**config.mk**
```make
export PLATFORM = ihp-sg13g2
export DESIGN_NAME = ifmap_bank_loader
export DESIGN_NICKNAME = d
export VERILOG_FILES = /design/src/rtl/conv_pkg.sv /design/src/rtl/ifmap_lane_packer.sv /design/src/rtl/ifmap_bank_loader.sv
export SDC_FILE = /design/constraint.sdc
export NUM_CORES = 1
export LEC_CHECK = 0
export BUFFER_PORTS_ARGS = -buffer_cell sg13g2_buf_2
export CAP_MARGIN = 25
export CORE_MARGIN = 24
export CORE_UTILIZATION = 60
export DETAILED_ROUTE_END_ITERATION = 10
export PLACE_DENSITY = 0.93
export SYNTH_ARGS = -nofsm -noshare
export SYNTH_HDL_FRONTEND = slang
export SYNTH_SLANG_ARGS = --single-unit
export TNS_END_PERCENT = 100
```
**constraint.sdc**
```tcl
create_clock -name clk -period 6.1 [get_ports clk]
set_clock_uncertainty 0.05 [all_clocks]
set_input_delay 0.305 -clock clk [delete_from_list [all_inputs] [get_ports clk]]
set_output_delay 0.305 -clock clk [all_outputs]
set_load 0.02 [all_outputs]
```
**src/rtl/conv_pkg.sv**
```systemverilog
// Shared types for the ifmap bank loader: FSM state encoding and latched job configuration.
package conv_pkg;

    typedef enum logic [1:0] {
        LS_IDLE      = 2'd0,
        LS_FILL      = 2'd1,
        LS_WAIT_FREE = 2'd2
    } loader_state_e;

    // Fields are held at a fixed width so the struct is independent of the loader's parameters.
    localparam int CFG_FIELD_W = 32;

    typedef struct packed {
        logic [CFG_FIELD_W-1:0] bank_words;
        logic [CFG_FIELD_W-1:0] num_banks;
    } loader_cfg_t;

    function automatic logic [CFG_FIELD_W-1:0] cfg_last(input logic [CFG_FIELD_W-1:0] n);
        return n - CFG_FIELD_W'(1);
    endfunction

endpackage

```
**src/rtl/ifmap_lane_packer.sv**
```systemverilog
// Packs consecutive ifmap words into a LANES-wide vector (lane 0 in LSBs) and emits it one
// cycle after the last lane arrives; a flush emits a partial vector with unfilled lanes zero.
module ifmap_lane_packer #(
    parameter int DATA_W = 16,
    parameter int LANES  = 4
) (
    input  logic                     clk,
    input  logic                     rst_n,
    input  logic                     clear,
    input  logic                     push,
    input  logic [DATA_W-1:0]        push_dat,
    input  logic                     flush,
    output logic                     partial,
    output logic                     launch,
    output logic                     vec_vld,
    output logic [DATA_W*LANES-1:0]  vec_dat
);

    localparam int LW = (LANES > 1) ? $clog2(LANES) : 1;

    logic [LW-1:0]              lane_cnt;
    logic [DATA_W*LANES-1:0]    acc;
    logic [DATA_W*LANES-1:0]    acc_nxt;
    logic                       last_lane;

    assign last_lane = (lane_cnt == LW'(LANES - 1));
    assign partial   = (lane_cnt != '0);
    assign launch    = (push && last_lane) || (flush && partial);

    always_comb begin
        acc_nxt = acc;
        acc_nxt[int'(lane_cnt)*DATA_W +: DATA_W] = push_dat;
    end

    // The accumulator is zeroed after every emit, which is what provides the zero fill on flush.
    always_ff @(posedge clk or negedge rst_n) begin
        if (!rst_n) begin
            lane_cnt <= '0;
            acc      <= '0;
            vec_vld  <= 1'b0;
            vec_dat  <= '0;
        end else begin
            vec_vld <= launch && !clear;
            if (clear) begin
                lane_cnt <= '0;
                acc      <= '0;
            end else if (push) begin
                if (last_lane) begin
                    vec_dat  <= acc_nxt;
                    acc      <= '0;
                    lane_cnt <= '0;
                end else begin
                    acc      <= acc_nxt;
                    lane_cnt <= lane_cnt + LW'(1);
                end
            end else if (flush && partial) begin
                vec_dat  <= acc;
                acc      <= '0;
                lane_cnt <= '0;
            end
        end
    end

endmodule

```
**src/rtl/ifmap_bank_loader.sv**
```systemverilog
// Streams ifmap words into a double-buffered bank, handing banks to the reader under a credit
// scheme. Optional early job termination via the flush port when LOADER_FLUSH_EN is defined.
module ifmap_bank_loader
    import conv_pkg::*;
#(
    parameter int DATA_W = 16,
    parameter int LANES  = 4,
    parameter int ADDR_W = 8,
    parameter int CNT_W  = 16
) (
    input  logic                     clk,
    input  logic                     rst_n,
    input  logic [DATA_W-1:0]        ifmap_dat,
    input  logic                     ifmap_vld,
    output logic                     ifmap_rdy,
    input  logic [ADDR_W:0]          cfg_bank_words,
    input  logic [CNT_W-1:0]         cfg_num_banks,
    input  logic                     cfg_vld,
    output logic                     cfg_rdy,
    output logic                     wen,
    output logic [ADDR_W-1:0]        wadr,
    output logic [DATA_W*LANES-1:0]  wdata,
    output logic                     switch_banks,
    input  logic                     bank_free,
    output logic                     job_done,
`ifdef LOADER_FLUSH_EN
    input  logic                     flush,
`endif
    output logic                     busy
);

    loader_state_e      state;
    loader_state_e      state_nxt;
    loader_cfg_t        cfg;
    logic [ADDR_W-1:0]  addr;
    logic [CNT_W-1:0]   sw_cnt;
    logic               credit;
    logic               bank_end_q;
    logic               flush_end_q;
    logic               flush_hold;
    logic               init_done;

    logic               cfg_acc;
    logic               cfg_noop;
    logic               push;
    logic               launch;
    logic               partial;
    logic               flush_req;
    logic               flush_act;
    logic               free_ok;
    logic               last_sw;
    logic               at_last_addr;

`ifdef LOADER_FLUSH_EN
    assign flush_req = flush;
`else
    assign flush_req = 1'b0;
`endif

    assign cfg_rdy      = (state == LS_IDLE) && init_done;
    assign cfg_acc      = cfg_vld && cfg_rdy;
    assign cfg_noop     = (cfg_bank_words == '0) || (cfg_num_banks == '0);
    assign free_ok      = credit || bank_free;
    assign last_sw      = flush_end_q ||
                          ((CFG_FIELD_W'(sw_cnt) + CFG_FIELD_W'(1)) == cfg.num_banks);
    assign at_last_addr = (CFG_FIELD_W'(addr) == cfg_last(cfg.bank_words));
    assign busy         = (state != LS_IDLE);

    // Input is held off while a flush is pending, and during a bank-closing write that will
    // either stall for a free bank or end the job, so no word spills past the bank boundary.
    assign ifmap_rdy = (state == LS_FILL) && !flush_req && !flush_hold &&
                       !(wen && bank_end_q && (!free_ok || last_sw));
    assign push      = ifmap_vld && ifmap_rdy;

    ifmap_lane_packer #(
        .DATA_W (DATA_W),
        .LANES  (LANES)
    ) u_packer (
        .clk      (clk),
        .rst_n    (rst_n),
        .clear    (cfg_acc),
        .push     (push),
        .push_dat (ifmap_dat),
        .flush    (flush_act),
        .partial  (partial),
        .launch   (launch),
        .vec_vld  (wen),
        .vec_dat  (wdata)
    );

    always_comb begin
        state_nxt    = state;
        switch_banks = 1'b0;
        job_done     = 1'b0;
        flush_act    = 1'b0;
        case (state)
            LS_IDLE: begin
                if (cfg_acc && !cfg_noop) begin
                    state_nxt = LS_FILL;
                end
            end
            LS_FILL: begin
                if (wen && bank_end_q) begin
                    if (free_ok) begin
                        switch_banks = 1'b1;
                        if (last_sw) begin
                            job_done  = 1'b1;
                            state_nxt = LS_IDLE;
                        end
                    end else begin
                        state_nxt = LS_WAIT_FREE;
                    end
                end else if (!wen && (flush_req || flush_hold)) begin
                    flush_act = 1'b1;
                    // With a partial vector the bank closes on the resulting write instead.
                    if (!partial) begin
                        if (addr == '0) begin
                            job_done  = 1'b1;
                            state_nxt = LS_IDLE;
                        end else if (free_ok) begin
                            switch_banks = 1'b1;
                            job_done     = 1'b1;
                            state_nxt    = LS_IDLE;
                        end else begin
                            state_nxt = LS_WAIT_FREE;
                        end
                    end
                end
            end
            LS_WAIT_FREE: begin
                if (bank_free) begin
                    switch_banks = 1'b1;
                    if (last_sw) begin
                        job_done  = 1'b1;
                        state_nxt = LS_IDLE;
                    end else begin
                        state_nxt = LS_FILL;
                    end
                end
            end
            default: state_nxt = LS_IDLE;
        endcase
    end

    always_ff @(posedge clk or negedge rst_n) begin
        if (!rst_n) begin
            state       <= LS_IDLE;
            init_done   <= 1'b0;
            cfg         <= '0;
            addr        <= '0;
            sw_cnt      <= '0;
            credit      <= 1'b1;
            bank_end_q  <= 1'b0;
            flush_end_q <= 1'b0;
            flush_hold  <= 1'b0;
            wadr        <= '0;
        end else begin
            state     <= state_nxt;
            init_done <= 1'b1;
            credit    <= cfg_acc ? 1'b1 : ((credit && !switch_banks) || bank_free);

            if (cfg_acc) begin
                cfg.bank_words <= CFG_FIELD_W'(cfg_bank_words);
                cfg.num_banks  <= CFG_FIELD_W'(cfg_num_banks);
                addr           <= '0;
                sw_cnt         <= '0;
                bank_end_q     <= 1'b0;
                flush_end_q    <= 1'b0;
            end else begin
                if (switch_banks) begin
                    sw_cnt <= sw_cnt + CNT_W'(1);
                end
                if (launch) begin
                    wadr       <= addr;
                    bank_end_q <= flush_act || at_last_addr;
                    if (!flush_act) begin
                        addr <= at_last_addr ? '0 : addr + ADDR_W'(1);
                    end
                end
                if (flush_act) begin
                    flush_end_q <= 1'b1;
                end
            end

            // A flush that lands on a write cycle is remembered and acted on once the write retires.
            if (state_nxt == LS_IDLE) begin
                flush_hold <= 1'b0;
            end else if ((state == LS_FILL) && wen && (flush_req || flush_hold) && !flush_end_q) begin
                flush_hold <= 1'b1;
            end else if (flush_act) begin
                flush_hold <= 1'b0;
            end
        end
    end

endmodule

```
==> impl_results.md, run 1 <==
- Status: complete, but fails checks
- Failing checks: fanout limit
- Clock latency on the worst-skew pair: around 0.37 ns
- Clock sinks: slightly below 200
- Number of CTS-inserted buffers: between 40 and 50
- # setup viols final: 0
- Worst EP arrival: around 3.1 ns
- CTS Hold Buffers Added: 0
- Slew HR: 0.8416
- Share of cells above drive strength 1: 0.1665
- Die X: about 220 um
- Synth cell types: 38
- Sequential area share after synthesis: 0.5347
- Die Y: 220.6 um
- RR Startpoint: sw_cnt[3]
- Core area: approximately 0.029 mm^2
- Reg area: 0.009553 mm^2
- N_diodes: 0
- Max_cap viols: 0
- Worst-path clk slew: around 0.030 ns
- CP delay by family, top: buffers and inverters
- TritonCTS clock tree: built
- Final min period: 2.851 ns
- PD cells: around 250 mW/mm^2
- CP max stage delay: between 0.2 and 0.25 ns
- Dpl ws: 3.304 ns
- Initial Util: 0.6095
- Fill count: 1223
- Peak supply drop: 2867 uV
- Area occupied by multi-input gates: 0.006868 mm^2
- GRT Util Overall: 0.09518
- Slew Limit Fails: 0
- Area Overhead vs Synth: 12.47%
- Metal3 WL post-DR: between 10 and 15 mm
- IO Count: 124
- WL final: approximately 34 mm
- Clk buf depth: 3
- CTS resizes: 0
- HPWL after detailed placement: 25.30 mm
- # Taps: 0
- Worst hold start: bank_free
- FF+latch count, synth: ~200
- Vias per Instance: around 6.7
- Total gr overflow: 0
- CP dominant cell by count: buf_1
- RSZ-0062 raised after global routing: no
- Syn_nets: around 980
- CTS H-tree depth: 5
- Drt pass-1 iters: 5
- Slowest-stage cell, CP: dfrbpq_1
- Worst min path class: in2reg
- Worst slew pin tran: about 0.4 ns
- Hold violation total from the final report: 0
- Routability cong.: about 0.54
- Pin count of the biggest net entering global routing: 17
- CP startpoint kind: flop
- Mean Syn Cell Area: 19.15 um^2
- PortBufs: about 120
- Hold Worst Slack: around 0.045 ns
- Site Rows: between 40 and 50
- Buf+Inv Stages, Crit Path: 6
- Final period util: 0.4674
- Routed wl Metal4: 1.795 mm
- Max Freq: ~350 MHz
- Post-CTS setup repair buffer count: 0
- Max-fanout violation count: 1
- Worst setup path start: sw_cnt[3]
- Number of global-route vias before repair: ~7500
- Synth Instances: around 930
- Critical Path, Cell by Cell: nand4_1 -> buf_1 -> nor2_2 -> nand4_1 -> a221oi_1 -> and2_1 -> a21oi_2 -> nor2_2 -> inv_4 -> buf_1 -> buf_1 -> buf_1 -> buf_1 -> mux2_1
- Via count: 7354
- Die area: about 0.049 mm^2
- Critical Path End Type: flop
- Average wire per standard cell: around 31 um
- Finished Layout Cells: 1105
- Metal2 wire length: 18.31 mm
- Leak Pwr: between 700 and 800 nW
- Final nets: roughly 1200
- DRT antenna net count: 0
- Final core area utilization: 0.6855
- First-pass GRT wire length: 53.24 mm
- Mapped cell area: ~0.018 mm^2
- Critical Path RT: between 6 and 7 ns
- Final WS setup: 3.249 ns
- TNS Setup: 0 ns
- Initial antenna violation count: 0
- Worst Setup Path Type: reg2reg
- Drt drc: 0
- DRT iter0 DRCs: 440
- Max FO, Critical Path: 8
- CTS root buffer: buf_8
- Synth warnings: 1
- Cells after DPL: about 1100
## final timing paths
kind                       slack, ns  cells after the start              endpoint
min in group asynchronous       0.09                      1  u_packer.vec_dat[24]
max in group asynchronous       4.54                      7                cfg[5]
min reg2reg                     0.22                      1      u_packer.acc[52]
max reg2reg                     3.25                     14   u_packer.vec_dat[9]
min                             0.05                      2                credit
max                             3.25                     14   u_packer.vec_dat[9]
## where the power goes
part	internal, W	total [W]	switching [W]
sequential	0.00237	0.00259	0.000216
clock	0.000780	0.00117	0.000388
combinational	0.000614	0.00125	0.000637
total	0.00377	0.00501	0.00124
## placed cells by master, fill, tap and decap left out, types with 4 or more instances in the layout
| cell | netlist | routed |
|---|---|---|
| mux2_1 | 167 | 167 |
| nor2_1 | 27 | 27 |
| a21oi_1 | 15 | 15 |
| and2_1 | 30 | 30 |
| buf_16 | 2 | 16 |
| buf_2 | 19 | 123 |
| nand2b_1 | 11 | 11 |
| nand3b_1 | 5 | 5 |
| o21ai_1 | 104 | 104 |
| xnor2_1 | 15 | 15 |
| a21oi_2 | 4 | 4 |
| a21o_1 | 6 | 6 |
| dfrbpq_1 | 195 | 195 |
| and4_1 | 4 | 4 |
| a22oi_1 | 9 | 9 |
| nand4_1 | 10 | 10 |
| nor2b_1 | 8 | 8 |
| inv_1 | 74 | 77 |
| nand2_1 | 81 | 81 |
| buf_8 | 12 | 33 |
| and3_1 | 4 | 4 |
| nor3_1 | 14 | 14 |
| nor4_1 | 11 | 11 |
| xor2_1 | 7 | 7 |
| nand3_1 | 24 | 24 |
| buf_1 | 44 | 85 |
| a221oi_1 | 4 | 4 |
## registers in the layout, summed over array words and instances (netlist names), 2 cells and up
register,cells
u_packer.acc,64
u_packer.vec_dat,64
cfg,25
sw_cnt,16
addr,8
wadr,8
state,2
u_packer.lane_cnt,2
## Yosys cell counts (all sizes together)
cell,n,area share
nand2b,11,0.0056
inv,75,0.023
or3,3,0.0022
buf,88,0.057
nor2,29,0.012
or2,3,0.0015
a221oi,4,0.0032
nor3,16,0.0089
xor2,7,0.0057
and4,4,0.0032
and2,31,0.016
a21o,6,0.0043
tiehi,1,0.00041
a22oi,9,0.0055
nor4,11,0.0067
nand2,81,0.033
a21oi,19,0.011
nor2b,8,0.0041
dfrbpq,195,0.53
nand3b,5,0.0036
mux2,167,0.17
nand3,24,0.012
o21ai,104,0.053
nand4,10,0.0061
or4,2,0.0016
xnor2,15,0.012
and3,5,0.0036
## cells by family after synthesis
kind of cell / after synthesis / synth area share
muxes: 167 / 0.1696
AOI/OAI and AO/OA: 142 / 0.07666
buffers and inverters: 163 / 0.08053
xor gates and xnor gates: 22 / 0.01787
and+or+nand+nor: 243 / 0.1202
DFF: 195 / 0.5347
other: 1 / 0.0004062
## routing by layer
metal | part of all wire | vias up | track usage
Metal1 | - | 3643 | -
Metal2 | 0.53 | 3467 | 0.2471
Metal3 | 0.42 | 244 | 0.1394
Metal4 | 0.052 | 0 | 0.006736
Metal5 | 0 | - | 0
## worst reg2reg max path, delay by kind of cell, from the launching register on
kind / cells / stage delay [ns]
buffers and inverters: 6 / 1.00
AND/OR/NAND/NOR: 5 / 0.92
AO/OA/AOI/OAI: 2 / 0.33
flip-flops: 1 / 0.24
multiplexers: 1 / 0.18
## cell type report
type                       count  area share
multi-input combinational    574      0.3418
clock buffer                  49     0.07485
tie                            1   0.0003612
clock inverter                 3   0.0008126
inverter                      75     0.02059
sequential                   195      0.4754
timing repair buffer         208     0.08623
## metrics by stage
step                      cell area [um^2]  total power, W
final                                20090        0.005010
after global routing                 20090        0.005211
after CTS                            20090        0.005019
after detailed placement             18570        0.003832
after global placement               18570        0.003774
after floorplan                      17870        0.003462
No activity file was read; power rests on OpenSTA's default activity.
==> run 2, diff against run 1 <==
- CORE_UTILIZATION: 60 -> 58
- PLACE_DENSITY: 0.93 -> 0.91
- clock period: 6.1 -> 2.7 ns (I/O delays scaled with it)
==> run 2 against run 1 <==
The flow still finishes with violations (fanout limit). Sequential share of layout area down 1.8 points. Die area grew 2.7%. Critical path depth is 5 lower. Utilization grew 1.5 points. Worst setup slack worse by 3.0 ns. Cell area up 3.9%. Hold slack got worse by 0.015 ns. Non-clock buffer count grew 53. Clock power grew 120%. Wire length rose by 1.9%. Register-to-register slack lost 3.0 ns. Sequential cell count unchanged. Critical path type unchanged. Critical endpoint is now u_packer.vec_dat[31]. Highest routed layer is now Metal5.
==> impl_results.md, run 2 (same netlist as run 1, synthesis figures left out) <==
- # Taps: 0
- Max FO, Critical Path: 8
- Total gr overflow: 0
- Slowest-stage cell, CP: a21oi_1
- Drt drc: 0
- Average wire per standard cell: between 30 and 40 um
- Hold depth: 3
- Metal3 WL post-DR: ~14 mm
- CTS resizes: 0
- Max-fanout violation count: 1
- Sw power: 0.002802 W
- CP delay by family, top: simple AND/OR/NAND/NOR gates
- Metal2 wire length: ~19 mm
- Via count: around 7500
- N_diodes: 0
- Worst min path class: in2reg
- CTS Hold Buffers Added: 42
- Reg area: around 0.0096 mm^2
- Fill count: approximately 1200
- TritonCTS clock tree: built
- Final min period: 2.450 ns
- Area Overhead vs Synth: 16.87%
- Number of global-route vias before repair: 7530
- CP startpoint kind: flop
- Die Y: ~220 um
- Slew Limit Fails: 0
- TNS Setup: 0 ns
- Net Sw Frac: 0.2466
- Site Rows: between 40 and 50
- Buf+Inv Stages, Crit Path: 1
- Routability cong.: slightly above 0.5
- Die X: 223.5 um
- Worst-path clk slew: around 0.03 ns
- Status: complete, but fails checks
- Critical Path, Cell by Cell: and4_1 -> and4_1 -> xnor2_1 -> a221oi_1 -> nor3_2 -> a21oi_1 -> buf_4 -> mux2_1 -> mux2_1
- Hold violation total from the final report: 0
- Post-CTS setup repair buffer count: 0
- Clock sinks: between 150 and 200
- CTS H-tree depth: 5
- Area occupied by multi-input gates: between 0.006 and 0.007 mm^2
- Most common cell after layout, fill and taps aside: dfrbpq_1
- Worst setup path start: sw_cnt[2]
- PD cells: about 540 mW/mm^2
- Clock share of power: 0.231
- Peak supply drop: ~5600 uV
- Max_cap viols: 0
- Final nets: around 1200
- CTS root buffer: buf_8
- Worst EP arrival: about 2.7 ns
- Final period util: 0.9075
- R2R depth: 9
- Clock latency on the worst-skew pair: around 0.38 ns
- RSZ-0062 raised after global routing: no
- Core area: a little under 0.03 mm^2
- RR Startpoint: sw_cnt[2]
- Pin count of the biggest net entering global routing: 17
- Failing checks: fanout limit
- Top flop regs: u_packer.acc: 64 flops, u_packer.vec_dat: 64 flops, cfg: 25 flops
- Share of cells above drive strength 1: 0.1632
- Worst hold start: cfg_vld
- Combinational power share: 0.254
- CP max stage delay: around 0.38 ns
- # setup viols final: 0
- Critical Path End Type: flop
- Top Layer Used: Metal5
- Commonest cells after routing, fill and taps aside: 195 x dfrbpq_1, 167 x mux2_1, 126 x buf_2
- Crit path depth: 9
- WL final: around 35 mm
- DRT antenna net count: 0
- First-pass GRT wire length: around 54 mm
- Clk buf depth: 3
- Vias per Instance: around 6.5
- Reg power frac: 0.515
- Routed wl Metal4: ~1.8 mm
- Dpl ws: 0.3263 ns
- Worst slew pin tran: 0.4492 ns
- IO Count: ~120
- Initial Util: 0.5995
- Critical Path RT: 2.91 ns
- PortBufs: about 120
- Final WS setup: around 0.25 ns
- GRT Util Overall: 0.09212
- Internal Power: 0.008562 W
- DRT iter0 DRCs: ~530
- Max Freq: ~410 MHz
- Die area: ~0.05 mm^2
- HPWL after detailed placement: 25.51 mm
- Initial antenna violation count: 0
- Number of CTS-inserted buffers: 49
- Slew HR: 0.8208
- Drt pass-1 iters: 5
- Leak Pwr: 736.5 nW
- Worst Setup Path Type: reg2reg
[run 2: cell count changes in the layout (fill, tap and decap cells not counted), sizes merged]
cell and delta:
buf +11, dlygate4sd3 +42
[run 2: power by group through the flow]
stage	logic, W	registers (W)	clock network, W
6_report	0.00288	0.00585	0.00263
3_3_place_gp	0.00272	0.00584	0
3_5_place_dp	0.00283	0.00587	0
2_1_floorplan	0.00187	0.00595	0
4_1_cts	0.00290	0.00585	0.00264
5_1_grt	0.00313	0.00594	0.00277
[run 2: layout make-up]
class	count	share of cell area
clock buffer	49	0.07204
sequential	195	0.4575
multi-input combinational	574	0.3289
tie	1	0.0003476
inverter	75	0.01981
timing repair buffer	261	0.1206
clock inverter	3	0.0007821
[run 2: path summary, 6_finish.rpt]
path                                   endpoint  slack (ns)
setup / recovery           u_packer.vec_dat[31]        0.25
min in group asynchronous      u_packer.acc[30]        0.11
hold / removal                           credit        0.03
setup reg to reg           u_packer.vec_dat[31]        0.25
hold reg to reg                u_packer.acc[59]        0.22
max in group asynchronous               addr[1]        1.67
[run 2: worst register-to-register path, delay by kind of cell (launching register included)]
family / cells / stage delay, ns
compound gates: 2 / 0.64
xor+xnor: 1 / 0.09
buf+inv: 1 / 0.26
flops: 1 / 0.27
simple gates: 3 / 0.72
mux: 2 / 0.32
[run 2: metrics by stage]
step	area (um^2)	hold WS [ns]	cells	power, W	utilization
floorplan	17870	0.1437	933	0.007822	-
global placement	18670	0.2133	1064	0.008568	0.6266
detailed placement	18670	0.2162	1064	0.008697	0.6266
CTS	20880	0.01436	1158	0.01139	0.7006
global route	20880	0.02891	1158	0.01184	0.7006
finish	20880	0.03068	1158	0.01136	0.7006
[run 2: metal layers]
| layer | vias to the layer above | global-route usage |
|---|---|---|
| Metal5 | - | 0 |
| Metal4 | 8 | 0.006112 |
| Metal3 | 277 | 0.1337 |
| Metal2 | 3434 | 0.2409 |
| Metal1 | 3753 | - |
==> run 3, diff against run 2 <==
- GPL_TIMING_DRIVEN: default -> 0
==> run 3 against run 2 <==
Highest routed layer unchanged. First-iteration DRC count down 18%. Count of clock-buffer cells in the layout unchanged. Combinational power up 13%. Wire length up 8.1%. Clock power about the same. Sequential cell count unchanged. The run still ends with fanout limit unresolved. Via count up 4.9%. Die area unchanged.
==> impl_results.md, run 3 (same netlist as run 1, synthesis figures left out) <==
- Max FO, Critical Path: 8
- Metal3 WL post-DR: 16.19 mm
- Leak Pwr: 703.4 nW
- Final min period: between 2 and 3 ns
- Failing checks: fanout limit
- Reg power frac: 0.494
- Drt drc: 0
- Worst reg2reg path endpoint: u_packer.vec_dat[1]
- Die Y: 223.5 um
- Slowest-stage cell, CP: dfrbpq_2
- Number of global-route vias before repair: 8000
- Buf+Inv Stages, Crit Path: 12
- Worst slew pin tran: 0.3001 ns
- Hold Worst Slack: about 0.044 ns
- Worst hold start: ifmap_dat[8]
- Critical Path, Cell by Cell: buf_16 -> buf_8 -> nand4_1 -> buf_4 -> buf_8 -> nor2_2 -> nand4_1 -> buf_1 -> buf_2 -> buf_1 -> buf_1 -> buf_1 -> buf_1 -> buf_1 -> a21oi_2 -> nand2b_1 -> nor3_2 -> o21ai_1 -> o21ai_1 -> buf_2
- Most common cell after layout, fill and taps aside: dfrbpq_1
- N_diodes: 0
- DRT antenna net count: 0
- IO Count: about 120
- Routed wl Metal4: 1.911 mm
- Die area: ~0.050 mm^2
- Critical Path End Type: output pin
- Slew HR: 0.8803
- Number of CTS-inserted buffers: 49
- Worst EP arrival: 2.47 ns
- Worst Setup Path Type: reg2out
- CP delay by family, top: buffers and inverters
- Clk buf depth: 3
- Average wire per standard cell: a little over 30 um
- Drt pass-1 iters: 4
- # setup viols final: 0
- R2R depth: 21
- Area Overhead vs Synth: 22.16%
- Vias per Instance: around 6.4
- Metal2 wire length: 19.87 mm
- HPWL after detailed placement: between 20 and 30 mm
- WL final: between 30 and 40 mm
- CP dominant cell by count: buf_1
- Total gr overflow: 0
- Sw power: just under 0.003 W
- Initial antenna violation count: 0
- FF-to-FF setup slack: 0.12 ns
- Internal Power: a little under 0.009 W
- Final period util: 0.9826
- Worst min path class: in2reg
- Max-fanout violation count: 1
- TritonCTS clock tree: built
- Combinational power share: 0.278
- Final nets: about 1300
- Initial Util: 0.5995
- CP max stage delay: 0.20 ns
- Clock latency on the worst-skew pair: ~0.37 ns
- Cells after DPL: 1115
- Site Rows: 45
- Slew Limit Fails: 0
- PD cells: between 500 and 600 mW/mm^2
- Hold violation total from the final report: 0
- Pin count of the biggest net entering global routing: 17
- Critical Path RT: approximately 2.5 ns
- Peak supply drop: about 6100 uV
- Share of cells above drive strength 1: 0.1904
- PortBufs: 107
- Commonest cells after routing, fill and taps aside: 194 x dfrbpq_1, 167 x mux2_1, 132 x buf_2
- CTS H-tree depth: 5
- Top flop regs: u_packer.acc: 64 flops, u_packer.vec_dat: 64 flops, cfg: 25 flops
- Core area: between 0.02 and 0.03 mm^2
- Status: complete, but fails checks
- Finished Layout Cells: between 1000 and 1500
- RR Startpoint: sw_cnt[1]
- Die X: 223.5 um
- Worst-path clk slew: 0.03 ns
- Max Freq: 376.9 MHz
- # Taps: 0
- Net Sw Frac: 0.2494
- Max_cap viols: 0
- Hold depth: 3
- CTS root buffer: buf_8
- Clock sinks: a little under 200
- Via count: approximately 8000
- First-pass GRT wire length: between 50 and 60 mm
- GRT Util Overall: 0.09923
- Worst Hold End: u_packer.acc[40]
- RSZ-0062 raised after global routing: yes
- Clock share of power: 0.228
- Routability cong.: about 0.52
- CP startpoint kind: flop
- DRT iter0 DRCs: ~430
[run 3: cell types whose count changed in the layout (fill, tap and decap cells not counted), sizes merged]
| cell | previous run | this run |
|---|---|---|
| buf | 268 | 335 |
| dlygate4sd3 | 42 | 41 |
[run 3: final cells by class]
type | instances | area, um^2
fill | 1142 | 7976
sequential | 195 | 9555
clock inverter | 3 | 16.33
buffer | 88 | 1036
multi-input combinational | 574 | 6907
tie | 1 | 7.258
inverter | 75 | 413.7
clock buffer | 49 | 1504
timing repair buffer | 239 | 2386
[run 3: power groups by stage]
| stage | logic [W] | clock network (W) | registers [W] |
|---|---|---|---|
| 6_report | 0.00325 | 0.00265 | 0.00576 |
| 5_1_grt | 0.00351 | 0.00280 | 0.00583 |
| 4_1_cts | 0.00322 | 0.00267 | 0.00575 |
| 3_5_place_dp | 0.00312 | 0 | 0.00577 |
| 3_3_place_gp | 0.00294 | 0 | 0.00576 |
| 2_1_floorplan | 0.00187 | 0 | 0.00595 |
[run 3: how the worst max path moves through the flow]
stage	start	endpoint	slack, ns	cells past startpoint
final	sw_cnt[1]	job_done	0.05	20
after global routing	sw_cnt[1]	job_done	-0.13	20
after CTS	sw_cnt[1]	job_done	0.003	22
after detailed placement	sw_cnt[1]	u_packer.vec_dat[2]	-0.62	20
after global placement	rst_n	cfg[9]	-0.06	1
after floorplan	sw_cnt[1]	u_packer.vec_dat[0]	0.71	15
[run 3: through the flow]
step | worst slack [ns] | total power (W) | instance area [um^2] | TNS (ns) | utilization
final | 0.04701 | 0.01166 | 21830 | 0 | 0.7324
after global routing | -0.1268 | 0.01214 | 21830 | -0.1513 | 0.7324
after CTS | 0.002955 | 0.01164 | 21730 | 0 | 0.7291
after detailed placement | -0.6162 | 0.008893 | 19380 | -18.68 | 0.6504
after global placement | -0.06110 | 0.008701 | 18840 | -2.762 | 0.6321
after floorplan | 0.7102 | 0.007822 | 17870 | 0 | -
[run 3: worst register-to-register path, delay by kind of cell, from the launching register on]
kind / cells / stage delay, ns
AOI/OAI and AO/OA: 2 / 0.26
buffers and inverters: 13 / 1.15
DFF: 1 / 0.20
muxes: 2 / 0.33
and+or+nand+nor: 4 / 0.44
[run 3: metal layers]
metal	share of wire	track usage	vias up
Metal2	0.52	0.2518	3686
Metal3	0.43	0.1506	275
Metal4	0.050	0.005853	6
Metal5	0.0014	0	-
Metal1	-	-	3873
[run 3: timing repair]
action	4_1_cts	5_1_grt
setup endpoints to repair	94	80
setup buffers	15	3
hold buffers	41	0
gates resized for setup	15	17
endpoints found under the hold margin	72	0
pin swaps	7	8
